**config.mk**
```make
export PLATFORM = ihp-sg13g2
export DESIGN_NAME = inst_fetch_unit_flat
export DESIGN_NICKNAME = d
export VERILOG_FILES = /design/src/rtl/inst_fetch_unit_pkg.sv /design/src/rtl/inst_fetch_unit_if.sv /design/src/rtl/inst_fetch_unit_queue.sv /design/src/rtl/inst_fetch_unit.sv /design/src/flat_wrapper.sv
export SDC_FILE = /design/constraint.sdc
export NUM_CORES = 1
export LEC_CHECK = 0
export BUFFER_PORTS_ARGS = -buffer_cell sg13g2_buf_2
export CORE_MARGIN = 18
export CORE_UTILIZATION = 40
export DETAILED_ROUTE_END_ITERATION = 10
export HOLD_SLACK_MARGIN = 0.02
export PLACE_DENSITY = 0.62
export SLEW_MARGIN = 10
export SYNTH_ARGS = -nofsm -noshare
export SYNTH_HDL_FRONTEND = slang
export SYNTH_SLANG_ARGS = --single-unit
```
**constraint.sdc**
```tcl
create_clock -name clock -period 2.95 [get_ports clock]
set_input_delay 0.4425 -clock clock [delete_from_list [all_inputs] [get_ports clock]]
set_output_delay 0.4425 -clock clock [all_outputs]
set_load 0.005 [all_outputs]
```
**src/rtl/inst_fetch_unit_pkg.sv**
```systemverilog
// ISA constants and fetch-path types shared by the
// instruction fetch unit and its queue.
package inst_fetch_unit_pkg;

    localparam logic [5:0] OPC_NOP   = 6'b000000;
    localparam logic [5:0] OPC_ADD   = 6'b000001;
    localparam logic [5:0] OPC_SUB   = 6'b000010;
    localparam logic [5:0] OPC_AND   = 6'b000011;
    localparam logic [5:0] OPC_OR    = 6'b000100;
    localparam logic [5:0] OPC_LOAD  = 6'b000101;
    localparam logic [5:0] OPC_STORE = 6'b000110;
    localparam logic [5:0] OPC_ADDF  = 6'b000111;
    localparam logic [5:0] OPC_MULF  = 6'b001000;
    localparam logic [5:0] OPC_JUMP  = 6'b010101;
    localparam logic [5:0] OPC_BRA   = 6'b010110;

    localparam int OPC_HI   = 31;
    localparam int OPC_LO   = 26;
    localparam int RS1_HI   = 25;
    localparam int RS1_LO   = 21;
    localparam int RS2_HI   = 20;
    localparam int RS2_LO   = 16;
    localparam int RD_HI    = 15;
    localparam int RD_LO    = 11;
    localparam int IMM16_HI = 15;
    localparam int IMM16_LO = 0;
    localparam int JIMM_HI  = 25;
    localparam int JIMM_LO  = 0;

    typedef enum logic {
        ST_RUN  = 1'b0,
        ST_HALT = 1'b1
    } fetch_state_e;

    typedef struct packed {
        logic [31:0] inst;
        logic [31:0] pc;
    } fq_entry_t;

    function automatic logic is_jump(input logic [31:0] w);
        return w[OPC_HI:OPC_LO] == OPC_JUMP;
    endfunction

    function automatic logic [31:0] jump_target(input logic [31:0] w);
        return {6'b0, w[JIMM_HI:JIMM_LO]};
    endfunction

endpackage

```
**src/rtl/inst_fetch_unit_if.sv**
```systemverilog
// Fetch unit bus: instruction-memory port, execute
// redirect and the valid/ready hand-off to decode.
interface inst_fetch_unit_if;

    logic [31:0] imem_addr;
    logic [31:0] imem_data;
    logic        redirect_valid;
    logic [31:0] redirect_pc;
    logic        out_valid;
    logic        out_ready;
    logic [31:0] out_inst;
    logic [31:0] out_pc;
    logic        halted;

    modport master (
        output imem_addr,
        input  imem_data,
        input  redirect_valid,
        input  redirect_pc,
        output out_valid,
        input  out_ready,
        output out_inst,
        output out_pc,
        output halted
    );

    modport slave (
        input  imem_addr,
        output imem_data,
        output redirect_valid,
        output redirect_pc,
        input  out_valid,
        output out_ready,
        input  out_inst,
        input  out_pc,
        input  halted
    );

endinterface

```
**src/rtl/inst_fetch_unit_queue.sv**
```systemverilog
// Synchronous FIFO of {inst, pc} entries with flush;
// head reads as zero whenever the queue is empty.
module inst_fetch_unit_queue
    import inst_fetch_unit_pkg::*;
#(
    parameter int QDEPTH = 4
) (
    input  logic                    clock,
    input  logic                    reset_n,
    input  logic                    flush_i,
    input  logic                    push_i,
    input  fq_entry_t               push_data_i,
    input  logic                    pop_i,
    output logic [$clog2(QDEPTH):0] count_o,
    output fq_entry_t               head_o
);

    localparam int PW = $clog2(QDEPTH);
    localparam int CW = PW + 1;

    fq_entry_t         mem_q [QDEPTH];
    logic [PW-1:0]     wr_q, wr_d;
    logic [PW-1:0]     rd_q, rd_d;
    logic [CW-1:0]     cnt_q, cnt_d;
    logic              do_push;
    logic              do_pop;

    assign do_push = push_i && (cnt_q != CW'(QDEPTH));
    assign do_pop  = pop_i && (cnt_q != '0);

    always_comb begin
        wr_d  = wr_q;
        rd_d  = rd_q;
        cnt_d = cnt_q;
        if (flush_i) begin
            wr_d  = '0;
            rd_d  = '0;
            cnt_d = '0;
        end else begin
            if (do_push) wr_d = wr_q + 1'b1;
            if (do_pop)  rd_d = rd_q + 1'b1;
            unique case ({do_push, do_pop})
                2'b10:   cnt_d = cnt_q + 1'b1;
                2'b01:   cnt_d = cnt_q - 1'b1;
                default: cnt_d = cnt_q;
            endcase
        end
    end

    always_ff @(posedge clock) begin
        if (!reset_n) begin
            wr_q  <= '0;
            rd_q  <= '0;
            cnt_q <= '0;
        end else begin
            wr_q  <= wr_d;
            rd_q  <= rd_d;
            cnt_q <= cnt_d;
        end
    end

    // Storage is not reset; only entries below count are ever visible.
    always_ff @(posedge clock) begin
        if (reset_n && !flush_i && do_push) begin
            mem_q[wr_q] <= push_data_i;
        end
    end

    assign count_o = cnt_q;
    assign head_o  = (cnt_q == '0) ? '0 : mem_q[rd_q];

endmodule

```
**src/rtl/inst_fetch_unit.sv**
```systemverilog
// Instruction fetch front end: PC, RUN/HALT control,
// JUMP folding, redirect handling and the fetch queue.
module inst_fetch_unit
    import inst_fetch_unit_pkg::*;
#(
    parameter int          MEM_DEPTH = 25,
    parameter int          QDEPTH    = 4,
    parameter logic [31:0] RESET_PC  = 32'd0
) (
    input  logic               clock,
    input  logic               reset_n,
    inst_fetch_unit_if.master  bus
);

    localparam int CW = $clog2(QDEPTH) + 1;

    fetch_state_e  state_q;
    logic [31:0]   pc_q, pc_d;
    logic          halted_q;
    logic [CW-1:0] count;
    fq_entry_t     head;
    fq_entry_t     push_data;
    logic          in_mem;
    logic          fetch_en;
    logic          jump;
    logic          push;
    logic          pop;

    assign in_mem   = pc_q < 32'(MEM_DEPTH);
    assign fetch_en = (state_q == ST_RUN) && in_mem
                   && (count < CW'(QDEPTH))
                   && !bus.redirect_valid;
    assign jump     = is_jump(bus.imem_data);
    assign push     = fetch_en && !jump;
    assign pop      = bus.out_valid && bus.out_ready
                   && !bus.redirect_valid;

    assign push_data.inst = bus.imem_data;
    assign push_data.pc   = pc_q;

    always_comb begin
        pc_d = pc_q;
        if (bus.redirect_valid) begin
            pc_d = bus.redirect_pc;
        end else if (fetch_en) begin
            pc_d = jump ? jump_target(bus.imem_data)
                        : pc_q + 32'd1;
        end
    end

    // Redirect always restarts in RUN; HALT is re-entered a cycle later if needed.
    always_ff @(posedge clock) begin
        if (!reset_n) begin
            state_q  <= ST_RUN;
            halted_q <= 1'b0;
            pc_q     <= RESET_PC;
        end else begin
            pc_q <= pc_d;
            unique case (1'b1)
                bus.redirect_valid: begin
                    state_q  <= ST_RUN;
                    halted_q <= 1'b0;
                end
                (state_q == ST_RUN) && !in_mem: begin
                    state_q  <= ST_HALT;
                    halted_q <= 1'b1;
                end
                default: begin
                    state_q  <= state_q;
                    halted_q <= halted_q;
                end
            endcase
        end
    end

    inst_fetch_unit_queue #(
        .QDEPTH(QDEPTH)
    ) u_queue (
        .clock       (clock),
        .reset_n     (reset_n),
        .flush_i     (bus.redirect_valid),
        .push_i      (push),
        .push_data_i (push_data),
        .pop_i       (pop),
        .count_o     (count),
        .head_o      (head)
    );

    assign bus.imem_addr = pc_q;
    assign bus.out_valid = (count != '0);
    assign bus.out_inst  = head.inst;
    assign bus.out_pc    = head.pc;
    assign bus.halted    = halted_q;

endmodule

```
**src/flat_wrapper.sv**
```systemverilog
// flat-port wrapper written by rule: the top's interface ports become plain ports
module inst_fetch_unit_flat import inst_fetch_unit_pkg::*;
#(
    parameter int          MEM_DEPTH = 25,
    parameter int          QDEPTH    = 4,
    parameter logic [31:0] RESET_PC  = 32'd0
)
  (clock, reset_n, bus_imem_addr, bus_imem_data, bus_redirect_valid, bus_redirect_pc, bus_out_valid, bus_out_ready, bus_out_inst, bus_out_pc, bus_halted);
  inst_fetch_unit_if bus_i ();
  input  logic clock;
  input  logic reset_n;
  output wire logic [$bits(bus_i.imem_addr)-1:0] bus_imem_addr;
  input wire logic [$bits(bus_i.imem_data)-1:0] bus_imem_data;
  input wire logic [$bits(bus_i.redirect_valid)-1:0] bus_redirect_valid;
  input wire logic [$bits(bus_i.redirect_pc)-1:0] bus_redirect_pc;
  output wire logic [$bits(bus_i.out_valid)-1:0] bus_out_valid;
  input wire logic [$bits(bus_i.out_ready)-1:0] bus_out_ready;
  output wire logic [$bits(bus_i.out_inst)-1:0] bus_out_inst;
  output wire logic [$bits(bus_i.out_pc)-1:0] bus_out_pc;
  output wire logic [$bits(bus_i.halted)-1:0] bus_halted;
  assign bus_imem_addr = bus_i.imem_addr;
  assign bus_i.imem_data = bus_imem_data;
  assign bus_i.redirect_valid = bus_redirect_valid;
  assign bus_i.redirect_pc = bus_redirect_pc;
  assign bus_out_valid = bus_i.out_valid;
  assign bus_i.out_ready = bus_out_ready;
  assign bus_out_inst = bus_i.out_inst;
  assign bus_out_pc = bus_i.out_pc;
  assign bus_halted = bus_i.halted;
  inst_fetch_unit #(.MEM_DEPTH(MEM_DEPTH), .QDEPTH(QDEPTH), .RESET_PC(RESET_PC)) u_core (.clock(clock), .reset_n(reset_n), .bus(bus_i));
endmodule
```
### Word level (Yosys, flattened, before mapping)

Memories as Yosys holds them, arrays and structs flattened. A register that Yosys moved wholly into a read port is not among the register bits.
Index checks and enable logic that the tools add are counted.

| storage, ports and cells | value |
|---|---|
| memories kept | 1 |
| bits in writable memories | 256 |
| output and inout bits | 98 |
| word-level logic and storage cells | 49 |
| bits in registers | 40 |
| input bits | 68 |

Memories:

| name | depth | bits a word | rd ports | clocked after memory_dff | write ports | RTL line | text |
|---|---|---|---|---|---|---|---|
| u_core.u_queue.mem_q | 4 | 64 | 1 | 1 | 1 | inst_fetch_unit_queue.sv:21 | `fq_entry_t mem_q [QDEPTH];` |

| cells by class | value |
|---|---|
| bitwise operators | 2 |
| $lt $le $gt $ge | 2 |
| muxes and demuxes | 10 |
| add/subtract/negate cells | 5 |
| equality and inequality tests | 4 |
| reduce and logical (&&, ||, !) cells | 20 |

Operators with widths:

| cell | number |
|---|---|
| $mux W32 | 3 |
| $mux W64 | 1 |
| $add A32 B1 Y32 const B | 1 |
| $lt A32 B5 Y1 const B | 1 |
| $logic_and A1 B1 Y1 | 11 |
| $eq A6 B5 Y1 const B | 1 |
| $pmux W3 S2 | 1 |
| $reduce_bool A2 Y1 | 3 |
| $add A2 B1 Y2 const B | 2 |
| $mux W2 | 2 |
| $add A3 B1 Y3 const B | 1 |
| $logic_not A1 Y1 | 3 |
| $logic_not A3 Y1 | 1 |
| $lt A3 B3 Y1 const B | 1 |
| $ne A3 B3 Y1 const B | 1 |
| $reduce_bool A3 Y1 | 1 |
| $sub A3 B1 Y3 const B | 1 |
| $eq A2 B1 Y1 const B | 1 |
| $eq A2 B2 Y1 const B | 1 |
| $mux W1 | 2 |
| $not A1 Y1 | 2 |
| $pmux W1 S2 | 1 |
| $reduce_or A2 Y1 | 1 |

### Longest topological paths before layout

Gate-level depths: netlist (run 1).

| depth | value |
|---|---|
| depth in word-level cells | 9 |
| gate-level depth with buffers | 9 |
| gate-level depth less buffers | 6 |

### Hierarchy

From an unflattened synthesis (run 1), not the netlist that was laid out.

| unflattened totals | value |
|---|---|
| cell total of the unflattened synthesis | 1005 |
| area total of the unflattened synthesis | 26022.0 um^2 |

By module, submodules not included:

| module | times used | cells an instance | area each (um^2) | seq. area each (um^2) |
|---|---|---|---|---|
| inst_fetch_unit_queue | 1 | 748 | 22115.7 | 12982.0 |
| inst_fetch_unit | 1 | 257 | 3906.3 | 1616.6 |

### Worst setup path after synthesis (run 1)

Ideal clock, no wire load.

| path | value |
|---|---|
| path kind | input-to-reg |
| start | input port bus_redirect_valid |
| end | memory u_core.u_queue.mem_q[0][42] (netlist bit) |
| arrival | 1.514 ns |
| path buffers | 3 |
| library setup time | 0.122 ns |
| path slack | 1.314 ns |
| data required time | 2.828 ns |
| stages on the path | 8 |
| path through | buf_1 -> inv_1 -> nand2_1 -> nor4_2 -> and3_2 -> buf_8 -> buf_4 -> mux2_1 |

| on the way | value |
|---|---|
| longest elaborated chain between the ends | 7 |
| elaborated cells between the ends (all ways) | 8 |
| those cells by class | mux (2); reduce/logical (6) |

Ends and longest elaborated chain:

| element | RTL line | text |
|---|---|---|
| from (decl) | flat_wrapper.sv:14 | `input wire logic [$bits(bus_i.redirect_valid)-1:0] bus_redirect_valid;` |
| $logic_not A1 Y1 * | inst_fetch_unit_queue.sv:64, inst_fetch_unit.sv:32 |  |
| $logic_and A1 B1 Y1 | inst_fetch_unit.sv:32 | `&& !bus.redirect_valid;` |
| $logic_and A1 B1 Y1 | inst_fetch_unit.sv:34 | `assign push = fetch_en && !jump;` |
| $logic_and A1 B1 Y1 | inst_fetch_unit_queue.sv:28 | `assign do_push = push_i && (cnt_q != CW'(QDEPTH));` |
| $logic_and A1 B1 Y1 * | inst_fetch_unit_queue.sv:64 | `if (reset_n && !flush_i && do_push) begin` |
| $mux W1 * | inst_fetch_unit_queue.sv:64 |  |
| $mux W1 (implied by the code) * | inst_fetch_unit_queue.sv:65 | `mem_q[wr_q] <= push_data_i;` |
| to (decl) | inst_fetch_unit_queue.sv:21 |  |

Every way passes the cells marked *; elsewhere a longest branch is shown, timed or not.

### Worst setup path in the final report (run 1)

| path | value |
|---|---|
| start | register u_core.pc_q[18] (netlist: u_core.bus.imem_addr[18]) |
| end | memory u_core.u_queue.mem_q[0][8] (netlist bit) |

| on the way | value |
|---|---|
| longest elaborated chain between the ends | 9 |

Ends and longest elaborated chain:

| element | RTL line | text |
|---|---|---|
| from (decl) | inst_fetch_unit.sv:18 | `logic [31:0] pc_q, pc_d;` |
| from (signal assigned) | inst_fetch_unit.sv:58 | `pc_q <= pc_d;` |
| $lt A32 B5 Y1 | inst_fetch_unit.sv:29 | `assign in_mem = pc_q < 32'(MEM_DEPTH);` |
| $logic_and A1 B1 Y1 | inst_fetch_unit.sv:30 | `assign fetch_en = (state_q == ST_RUN) && in_mem` |
| $logic_and A1 B1 Y1 | inst_fetch_unit.sv:31 | `&& (count < CW'(QDEPTH))` |
| $logic_and A1 B1 Y1 | inst_fetch_unit.sv:32 |  |
| $logic_and A1 B1 Y1 | inst_fetch_unit.sv:34 |  |
| $logic_and A1 B1 Y1 | inst_fetch_unit_queue.sv:28 |  |
| $logic_and A1 B1 Y1 | inst_fetch_unit_queue.sv:64 |  |
| $mux W1 | inst_fetch_unit_queue.sv:64 |  |
| $mux W1 (implied by the code) | inst_fetch_unit_queue.sv:65 |  |

No other way between the ends.

==> results.cfg, run 1 <==
[routing]
vias = 8774
wl_um = 48200
routed_via_density = 5.59
wl_metal2_um = 26000
wl_metal4_um = 764
drtPass1Iterations = 5
dr_wl_metal3_um = 21400
wl_per_cell_um = 30.7
drtIter0Drc = 379
drc = 0
drtAntennaViolNets = 0

[pwr]
seqPwrFrac_pct = 60.2
p_leak_nw = 2080
p_comb_share_pct = 2.6
intPower_mw = 7.85
vdd_drop_max_mv = 6.13
pwr-share-clk_pct = 37.2
p_per_area_nw_per_um2 = 305
switching_power_mw = 1.36
finalPower_mw = 9.21
sw_frac_of_total_pct = 14.8

[placement]
hpwl_um = 37900
placedCellCount = 1520
place.gp.congestion = 0.498
port_buffers = 165

[cells_and_area]
postLayoutCoreUtil_pct = 49.9
n_antenna_cell = 0
nNetsFinal = 1637
instances_no_fill = 1570
areaGrowthSynthToFinish_pct = 23.5
drive_gt1_share_pct = 14.8

[yosys]
synth.area.top_cells = dfrbpq_1 (60%), mux2_1 (11%), mux4_1 (10%), nor2b_1 (3.6%), and2_1 (3.2%)
muxShareOfSynthArea_pct = 20.5
synthXorXnorAreaFrac_pct = 0.593
yosys_warnings = 1
ys_seq_area_share_pct = 59.6
yosysUniqueCellTypes = 33
netlist_area_um2 = 24500
synth-simple-area-share_pct = 11.8
yosys.area.top_type = dfrbpq_1
synth_comb_area_leader = multiplexers
avgSynthCellArea_um2 = 24.0
synth_top_area_share_pct = 59.6
ys_ff_latch = 298
synthCells = 1020
synth-compound-area-share_pct = 3.74

[global_route]
antenna_found_initial = 0
overflow = 0
grt_use_total_pct = 7.82
grt_pass1_vias = 9654
grt_pass1_wl_um = 72600
grt_start_max_net_pins = 9

[clock_network]
worstSkewPairLatency_ns = 0.31
ctsHoldBuffers = 0
cts_sinks = 298
postCtsSetupBuffers = 0
cts_max_level = 3
cts_root_buffer = buf_8
clkTransAtPathRegs_ns = 0.03
cts_buffers = 47
cts_tree = done
ctsResizeCount = 0
clockBufferDepth = 3

[worst_setup_path]
crit_path_start = u_core.bus.imem_addr[18]
critPathLaunchType = flop
crit_fanout = 8
crit_type = reg2reg
cp-end-kind = flop
required_ns = 3.13
arrival_ns = 2.40
r2r_start = u_core.bus.imem_addr[18]

[floorplan]
io_pins = 166
taps = 0
num_rows = 65
die_w_um = 283
core_area_um2 = 60600
dieArea_um2 = 80300
dieHeight_um = 283
initial_core_util_pct = 40.4

[timing]
hold_viol = 0
drv_slew = 0
skew_ns = 0.00963
slew_headroom_pct = 82.9
final.setup.tns_ns = 0
hold_ws_ns = 0.269
tightest_slew_ns = 0.428
fmaxAchievable_ghz = 0.449
min_period_ns = 2.22
post-route-period-util_pct = 75.4
rsz0062_at_grt = false
drv_fanout = 0
setup_viol = 0

[outcome]
status = finished, final reports clean

[job]
maxCapViolCount = 0

[min_path]
hold_path.class = reg2reg
hold_start = u_core.u_queue.mem_q[2][15]
cells in the final DEF (no fill, tap or decap), types with 20 or more instances in the layout:
| cell type | netlist | routed |
|---|---|---|
| dfrbpq_1 | 298 | 298 |
| tiehi | 1 | 298 |
| buf_2 | 8 | 175 |
| mux2_1 | 142 | 142 |
| buf_1 | 45 | 103 |
| nor2b_1 | 96 | 96 |
| and2_1 | 87 | 87 |
| mux4_1 | 64 | 64 |
| o21ai_1 | 46 | 46 |
| buf_16 | 0 | 41 |
| nor2_1 | 32 | 32 |
| a21oi_1 | 32 | 32 |
| nand2_1 | 29 | 29 |
| nor3_1 | 24 | 24 |
| nand3_1 | 20 | 20 |
cell usage after synthesis:
cell      instances
nand3_1          20
inv_1            13
nor3_1           24
nand3b_1          1
a21o_1            5
nand2_2           1
a221oi_1          4
a22oi_1           8
and3_2            1
a21oi_1          32
or2_1             4
nand2_1          29
o21ai_1          46
tiehi             1
and2_1           87
nor2b_1          96
mux4_1           64
nand4_1           8
and3_1            1
nor4_1            6
xor2_1            3
nor4_2            4
mux2_1          142
buf_1            45
nor2_1           32
buf_8             9
nand2b_1          3
xnor2_1           7
or3_1             2
buf_2             8
and4_1            1
buf_4            15
dfrbpq_1        298
power by group through the flow:
stage                     Sequential, mW  Combinational, mW  Clock [mW]
after CTS                           5.55              0.232        3.46
after floorplan                     5.59              0.122           0
after detailed placement            5.59              0.231           0
final                               5.55              0.235        3.43
after global routing                5.55              0.264        3.61
after global placement              5.59              0.231           0
critical path, stage by stage (launching register included):
cell and delay [ns]:
dfrbpq_1 0.20, nor4_1 0.26, nand4_1 0.28, or3_1 0.22
nor4_2 0.16, and3_2 0.28, buf_1 0.21, buf_1 0.23
buf_1 0.19, nor2b_1 0.06
final cells by class:
type	count	area (um2)
Timing Repair Buffer	280	2360
Clock buffer	50	2070
Sequential cell	298	14600
Fill cell	3330	30400
Tie cell	298	2160
Inverter	13	70.8
Multi-Input combinational cell	631	8970
metal layers:
| layer | share of wire, % | vias up | track usage [%] |
|---|---|---|---|
| Metal1 | - | 4708 | - |
| Metal2 | 54 | 3957 | 19.2 |
| Metal3 | 44 | 109 | 12.7 |
| Metal4 | 1.6 | 0 | 0.102 |
| Metal5 | 0 | - | 0 |
metrics by stage:
| step | instance area, um2 | setup WS (ns) |
|---|---|---|
| floorplan | 26600 | 1.31 |
| CTS | 30200 | 0.688 |
| global placement | 28200 | 0.745 |
| detailed placement | 28200 | 0.695 |
| global route | 30200 | 0.515 |
| finish | 30200 | 0.725 |
cells by family (layout without fill, tap and decap cells):
kind of cell	after synthesis	after routing
xor+xnor	10	10
compound gates	95	95
buf+inv	90	343
mux	206	206
other cells	1	298
flops	298	298
simple gates	320	320
final timing paths:
check	slack [ns]	end	cells after the start
worst max-delay path	0.73	u_core.u_queue.mem_q[0][8]	9
worst min-delay path	0.27	u_core.u_queue.mem_q[2][15]	1
worst max register to register	0.73	u_core.u_queue.mem_q[0][8]	9
worst min register to register	0.27	u_core.u_queue.mem_q[2][15]	1
state kept, by name (all words and copies together) (netlist names), named ones only:
register / count
u_core.u_queue.count_o: 3
u_core.u_queue.wr_q: 2
u_core.bus.imem_addr: 32
u_core.state_q: 1
u_core.u_queue.rd_q: 2
u_core.u_queue.mem_q: 256
Power figures use the tool's default switching activity.
==> run 2: changes to the inputs <==
--- a/config.mk
+++ b/config.mk
@@ -5,12 +5,13 @@
 export SDC_FILE = /design/constraint.sdc
 export NUM_CORES = 1
 export LEC_CHECK = 0
+export ABC_AREA = 1
 export BUFFER_PORTS_ARGS = -buffer_cell sg13g2_buf_2
 export CORE_MARGIN = 18
 export CORE_UTILIZATION = 40
 export DETAILED_ROUTE_END_ITERATION = 10
 export HOLD_SLACK_MARGIN = 0.02
-export PLACE_DENSITY = 0.62
+export PLACE_DENSITY = 0.64
 export SLEW_MARGIN = 10
 export SYNTH_ARGS = -nofsm -noshare
 export SYNTH_HDL_FRONTEND = slang
==> constraint.sdc (replaced) <==
create_clock -name clock -period 2 [get_ports clock]
set_input_delay 0.3 -clock clock [delete_from_list [all_inputs] [get_ports clock]]
set_output_delay 0.3 -clock clock [all_outputs]
set_load 0.005 [all_outputs]
==> results.cfg, run 2 <==
[routing]
drtPass1Iterations = 5
wl_metal2_um = 29100
drtIter0Drc = 526
drtAntennaViolNets = 0
vias = 12051
wl_per_cell_um = 23.8
routed_via_density = 5.38
dr_wl_metal3_um = 23200
drc = 0
wl_metal4_um = 1010
wl_um = 53300

[worst_setup_path]
slowest_stage = dfrbpq_2
r2r_start = u_core.bus.imem_addr[0]
arrival_ns = 2.18
required_ns = 2.17
cp-end-kind = flop
endpoint = u_core.bus.imem_addr[25]
critPathTopFamily = simple AND/OR/NAND/NOR gates
r2r_end = u_core.bus.imem_addr[25]
crit_path_start = u_core.bus.imem_addr[0]
crit_type = reg2reg
slowest_delay_ns = 0.19
cp_cell_sequence = nand2_2 -> nor2b_2 -> nand4_1 -> nor3_2 -> nand4_1 -> nor3_2 -> nand4_1 -> nor3_2 -> nand3_1 -> nor3_2 -> nand3_1 -> nand2_1 -> nand2_2 -> nand2_2 -> nand2_2 -> a21oi_2
reg2reg_slack_ns = -0.003
crit_fanout = 4
crit_cells = 16
ff2ff_path_depth = 16
cp_num_buf_inv = 0
critPathLaunchType = flop

[timing]
hold_ws_ns = 0.200
drv_slew = 0
fmaxAchievable_ghz = 0.499
setup_slack_ns = -0.00344
slew_headroom_pct = 90.6
skew_ns = 0.0147
setup_viol = 2
tightest_slew_ns = 0.235
hold_viol = 0
min_period_ns = 2.00
post-route-period-util_pct = 100
rsz0062_at_grt = true
drv_fanout = 0

[cells_and_area]
n_antenna_cell = 0
nNetsFinal = 2306
final_cell_mix = tiehi (298), dfrbpq_1 (295), o21ai_1 (263), a21oi_1 (240), buf_2 (199)
area.sequential_um2 = 14600
fillers = 3664
multi_input_area_um2 = 9060
stdcell_area_um2 = 32300
final_common_cell = tiehi
largest_register = u_core.u_queue.mem_q
drive_gt1_share_pct = 13.5
postLayoutCoreUtil_pct = 51.6
largest_register_ffs = 256
areaGrowthSynthToFinish_pct = 27.6

[yosys]
netlist_top_cells_count = dfrbpq_1 (298), o21ai_1 (263), a21oi_1 (241)
yosysUniqueCellTypes = 27
avgSynthCellArea_um2 = 15.8
ys_dominant_reg_cell = dfrbpq_1
netlist_area_um2 = 25300
yosys.area.top_type = dfrbpq_1
ys_seq_area_share_pct = 57.7
synth_most_common_cell = dfrbpq_1
yosys_warnings = 1
synth_top_area_share_pct = 57.7
muxShareOfSynthArea_pct = 0
synthCells = 1605
synth_comb_area_leader = compound AO/OA/AOI/OAI gates
synth-compound-area-share_pct = 19.0
synth.area.top_cells = dfrbpq_1 (58%), o21ai_1 (9.4%), a21oi_1 (8.6%), nand2_1 (4.4%), nor2_1 (3.8%)
synthXorXnorAreaFrac_pct = 0.229
synth-simple-area-share_pct = 16.2
ys_ff_latch = 298

[pwr]
vdd_drop_max_mv = 5.99
seqPwrFrac_pct = 59.6
finalPower_mw = 13.5
p_comb_share_pct = 3.1
sw_frac_of_total_pct = 15.1
p_leak_nw = 2050
p_per_area_nw_per_um2 = 418
intPower_mw = 11.5
pwr-share-clk_pct = 37.3
switching_power_mw = 2.04

[placement]
post-place-ws_ns = -0.0916
place.gp.congestion = 0.535
hpwl_um = 41500
port_buffers = 165
dpl-instance-area_um2 = 30100

[floorplan]
die_w_um = 288
io_pins = 166
dieHeight_um = 288
taps = 0
initial_core_util_pct = 40.4
core_area_um2 = 62600
num_rows = 66
dieArea_um2 = 82700

[clock_network]
cts_root_buffer = buf_8
cts_tree = done
clkTransAtPathRegs_ns = 0.03
worstSkewPairLatency_ns = 0.31
cts_buffers = 47
ctsHoldBuffers = 0
clockBufferDepth = 3
cts_sinks = 298
cts_max_level = 3

[min_path]
hold_path.class = in2reg

[global_route]
grt_pass1_wl_um = 83500
overflow = 0
grt_start_max_net_pins = 9
grt_use_total_pct = 8.45
grt_pass1_vias = 12597
antenna_found_initial = 0

[job]
maxCapViolCount = 0

[outcome]
failed_checks = negative setup slack
status = finished, violations left
==> run 2: cell types whose count changed after synthesis, moves of 102 or more <==
| cell | change |
|---|---|
| nor2_1 | +102 |
| inv_1 | +150 |
| mux2_1 | -142 |
| a21oi_1 | +209 |
| o21ai_1 | +217 |
| nand2_1 | +124 |
==> run 2: per-stage QoR <==
step                      setup TNS [ns]  cells
final                           -0.00504   2239
after global routing              -0.890   2239
after CTS                              0   2235
after detailed placement          -0.459   2184
after global placement                 0   2181
after floorplan                 -0.00639   1902
==> run 2: what timing repair did <==
action | in CTS | in global routing
endpoints found under the hold margin | 0 | 0
setup endpoints to repair | 77 | 247
setup buffers | 1 | 5
pin swaps | 0 | 3
resized for setup | 3 | 25
==> run 2: cell families after synthesis <==
| kind of cell | count (synthesis) |
|---|---|
| xor+xnor | 4 |
| compound gates | 523 |
| simple gates | 503 |
| buf+inv | 276 |
| other cells | 1 |
| flops | 298 |
==> run 2: how the worst min path moves through the flow <==
stage                                              to                        start  slack (ns)  cells after the start
final                        u_core.bus.imem_addr[26]          bus_redirect_pc[26]        0.20                      3
after global routing         u_core.bus.imem_addr[26]          bus_redirect_pc[26]        0.16                      3
after CTS                    u_core.bus.imem_addr[26]          bus_redirect_pc[26]        0.16                      3
after detailed placement  u_core.u_queue.mem_q[1][16]  u_core.u_queue.mem_q[1][16]        0.27                      2
after global placement    u_core.u_queue.mem_q[1][16]  u_core.u_queue.mem_q[1][16]        0.26                      2
after floorplan           u_core.u_queue.mem_q[1][10]  u_core.u_queue.mem_q[1][10]        0.25                      2
==> run 2: area by class of cell <==
type	count	share of cell area [%]
inverter	163	2.77
tie	298	6.70
sequential	298	45.2
multi-input combinational	1030	28.0
timing repair buffer	400	10.9
clock buffer	50	6.41
==> run 2: power groups by stage <==
| stage | combinational [mW] | sequential [mW] | clock (mW) |
|---|---|---|---|
| global route | 0.478 | 8.04 | 5.32 |
| finish | 0.421 | 8.04 | 5.04 |
| floorplan | 0.221 | 8.11 | 0 |
| detailed placement | 0.405 | 8.10 | 0 |
| global placement | 0.402 | 8.10 | 0 |
| CTS | 0.408 | 8.04 | 5.11 |
==> run 2: per-layer routing <==
layer	up-vias	share of wire, %	track usage [%]
Metal5	-	0.0094	0
Metal4	2	1.9	0.0468
Metal3	187	44	13.6
Metal2	5381	55	20.9
Metal1	6481	-	-
==> run 2: worst reg2reg max path: cells and delay by family, from the launching register on <==
kind / cells / stage delay, ns
AND/OR/NAND/NOR: 15 / 1.63
AO/OA/AOI/OAI: 1 / 0.06
flip-flops: 1 / 0.19
==> run 3: changes to the inputs <==
--- a/config.mk
+++ b/config.mk
@@ -8,10 +8,12 @@
 export ABC_AREA = 1
 export BUFFER_PORTS_ARGS = -buffer_cell sg13g2_buf_2
 export CORE_MARGIN = 18
-export CORE_UTILIZATION = 40
+export CORE_UTILIZATION = 53
+export CTS_CLUSTER_DIAMETER = 60
 export DETAILED_ROUTE_END_ITERATION = 10
 export HOLD_SLACK_MARGIN = 0.02
-export PLACE_DENSITY = 0.64
+export MAX_ROUTING_LAYER = Metal4
+export PLACE_DENSITY = 0.81
 export SLEW_MARGIN = 10
 export SYNTH_ARGS = -nofsm -noshare
 export SYNTH_HDL_FRONTEND = slang
==> results.cfg, run 3 (synthesis results as in run 2) <==
[outcome]
status = finished, violations left
failed_checks = negative setup slack

[worst_setup_path]
crit_type = reg2reg
cp_cell_sequence = nand2_2 -> nor2b_2 -> nand4_1 -> nor3_2 -> nand4_1 -> nor3_2 -> nand4_1 -> nor3_2 -> nand3_1 -> buf_1 -> nand2b_1 -> nand2_2 -> nand2b_1 -> o21ai_1 -> o21ai_1 -> a21oi_1
cp-end-kind = flop
critPathLaunchType = flop
arrival_ns = 2.31
required_ns = 2.18
cp_num_buf_inv = 1
slowest_stage = nand4_1
crit_fanout = 2
slowest_delay_ns = 0.19
reg2reg_slack_ns = -0.13
critPathTopFamily = simple AND/OR/NAND/NOR gates

[global_route]
grt_start_max_net_pins = 9
grt_pass1_wl_um = 83600
overflow = 0
antenna_found_initial = 0
grt_use_total_pct = 14.8
grt_pass1_vias = 12627

[routing]
wl_per_cell_um = 23.7
vias = 12433
wl_um = 53000
drtIter0Drc = 893
drtPass1Iterations = 6
wl_metal2_um = 28500
drc = 0
wl_metal4_um = 2500
dr_wl_metal3_um = 22000
drtAntennaViolNets = 0
routed_via_density = 5.56
dr.max_layer_used = Metal4

[pwr]
p_leak_nw = 1110
intPower_mw = 11.4
p_per_area_nw_per_um2 = 418
pwr-share-clk_pct = 37.1
p_comb_share_pct = 3.1
seqPwrFrac_pct = 59.8
switching_power_mw = 2.02
finalPower_mw = 13.5
sw_frac_of_total_pct = 15.0
vdd_drop_max_mv = 6.21

[clock_network]
clockBufferDepth = 3
cts_sinks = 298
cts_root_buffer = buf_8
cts_max_level = 3
cts_buffers = 48
worstSkewPairLatency_ns = 0.30
clkTransAtPathRegs_ns = 0.02
cts_tree = done
ctsHoldBuffers = 0

[cells_and_area]
final_common_cell = tiehi
areaGrowthSynthToFinish_pct = 27.1
nNetsFinal = 2297
largest_register = u_core.u_queue.mem_q
final_cell_mix = tiehi (298), dfrbpq_1 (294), o21ai_1 (263), a21oi_1 (241), buf_2 (208)
drive_gt1_share_pct = 13.7
n_antenna_cell = 0
postLayoutCoreUtil_pct = 68.5
largest_register_ffs = 256

[placement]
hpwl_um = 40600
place.gp.congestion = 0.682
port_buffers = 165
post-place-ws_ns = -0.0984

[timing]
drv_fanout = 0
post-route-period-util_pct = 106
setup_slack_ns = -0.130
tightest_slew_ns = 0.214
final.setup.tns_ns = -0.550
slew_headroom_pct = 91.5
hold_viol = 0
skew_ns = 0.00626
fmaxAchievable_ghz = 0.470
rsz0062_at_grt = true
drv_slew = 0
min_period_ns = 2.13
setup_viol = 8

[floorplan]
io_pins = 166
taps = 0
initial_core_util_pct = 53.9
die_w_um = 255
core_area_um2 = 47000
num_rows = 57
dieArea_um2 = 64800
dieHeight_um = 255

[min_path]
hold_path.class = in2reg

[job]
maxCapViolCount = 0
-- run 3: changes by cell type in the layout (fill, tap and decap cells not counted), moves of 3 or more --
| cell | change |
|---|---|
| inv_1 | +8 |
| buf_8 | -4 |
| buf_1 | -12 |
| buf_2 | +9 |
| nand2_1 | -3 |
| nand2_2 | +3 |
-- run 3: final cells by class --
cell class	instances	area (um2)
clock buffers	50	2050
clock inverters	9	52.6
fillers	2252	14800
inverters	163	896
multi-input cells	1030	9050
flip-flops and latches	298	14600
tie cells	298	2160
repair buffers	390	3360
-- run 3: metrics by stage --
stage	hold WS (ns)	instance area [um2]	std cells
3_5_place_dp	0.266	29800	2162
4_1_cts	0.170	32100	2233
3_3_place_gp	0.262	29800	2162
6_report	0.206	32200	2238
5_1_grt	0.161	32200	2238
2_1_floorplan	0.254	27500	1902
-- run 3: worst paths after layout --
path,start,to,cells past startpoint
max,u_core.bus.imem_addr[1],u_core.bus.imem_addr[22],16
min,bus_redirect_pc[28],u_core.bus.imem_addr[28],3
max reg2reg,u_core.bus.imem_addr[1],u_core.bus.imem_addr[22],16
min reg2reg,u_core.u_queue.mem_q[1][24],u_core.u_queue.mem_q[1][24],2
-- run 3: per-layer routing --
layer | up-vias | global-route usage (%)
Metal1 | 6476 | -
Metal2 | 5582 | 27.4
Metal3 | 375 | 16.0
Metal4 | 0 | 0.629
Metal5 | - | -
-- run 3: power by group through the flow --
stage	sequential, mW	combinational (mW)	clock, mW
detailed placement	8.11	0.390	0
floorplan	8.11	0.221	0
global placement	8.11	0.384	0
global route	8.05	0.466	5.25
CTS	8.05	0.396	5.04
finish	8.05	0.415	4.99
-- run 3: worst register-to-register path: stages (launching register included) --
cell,delay (ns)
dfrbpq_2,0.18
nand2_2,0.06
nor2b_2,0.06
nand4_1,0.19
nor3_2,0.12
nand4_1,0.19
nor3_2,0.14
nand4_1,0.19
nor3_2,0.12
nand3_1,0.14
buf_1,0.12
nand2b_1,0.12
nand2_2,0.05
nand2b_1,0.08
o21ai_1,0.10
o21ai_1,0.06
a21oi_1,0.07
-- run 3: repair_timing --
| item | CTS | global route |
|---|---|---|
| pin swaps | 3 | 9 |
| endpoints found under the hold margin | 0 | 0 |
| resized for setup | 7 | 26 |
| setup buffers | 12 | 8 |
| endpoints found under the setup margin | 174 | 284 |
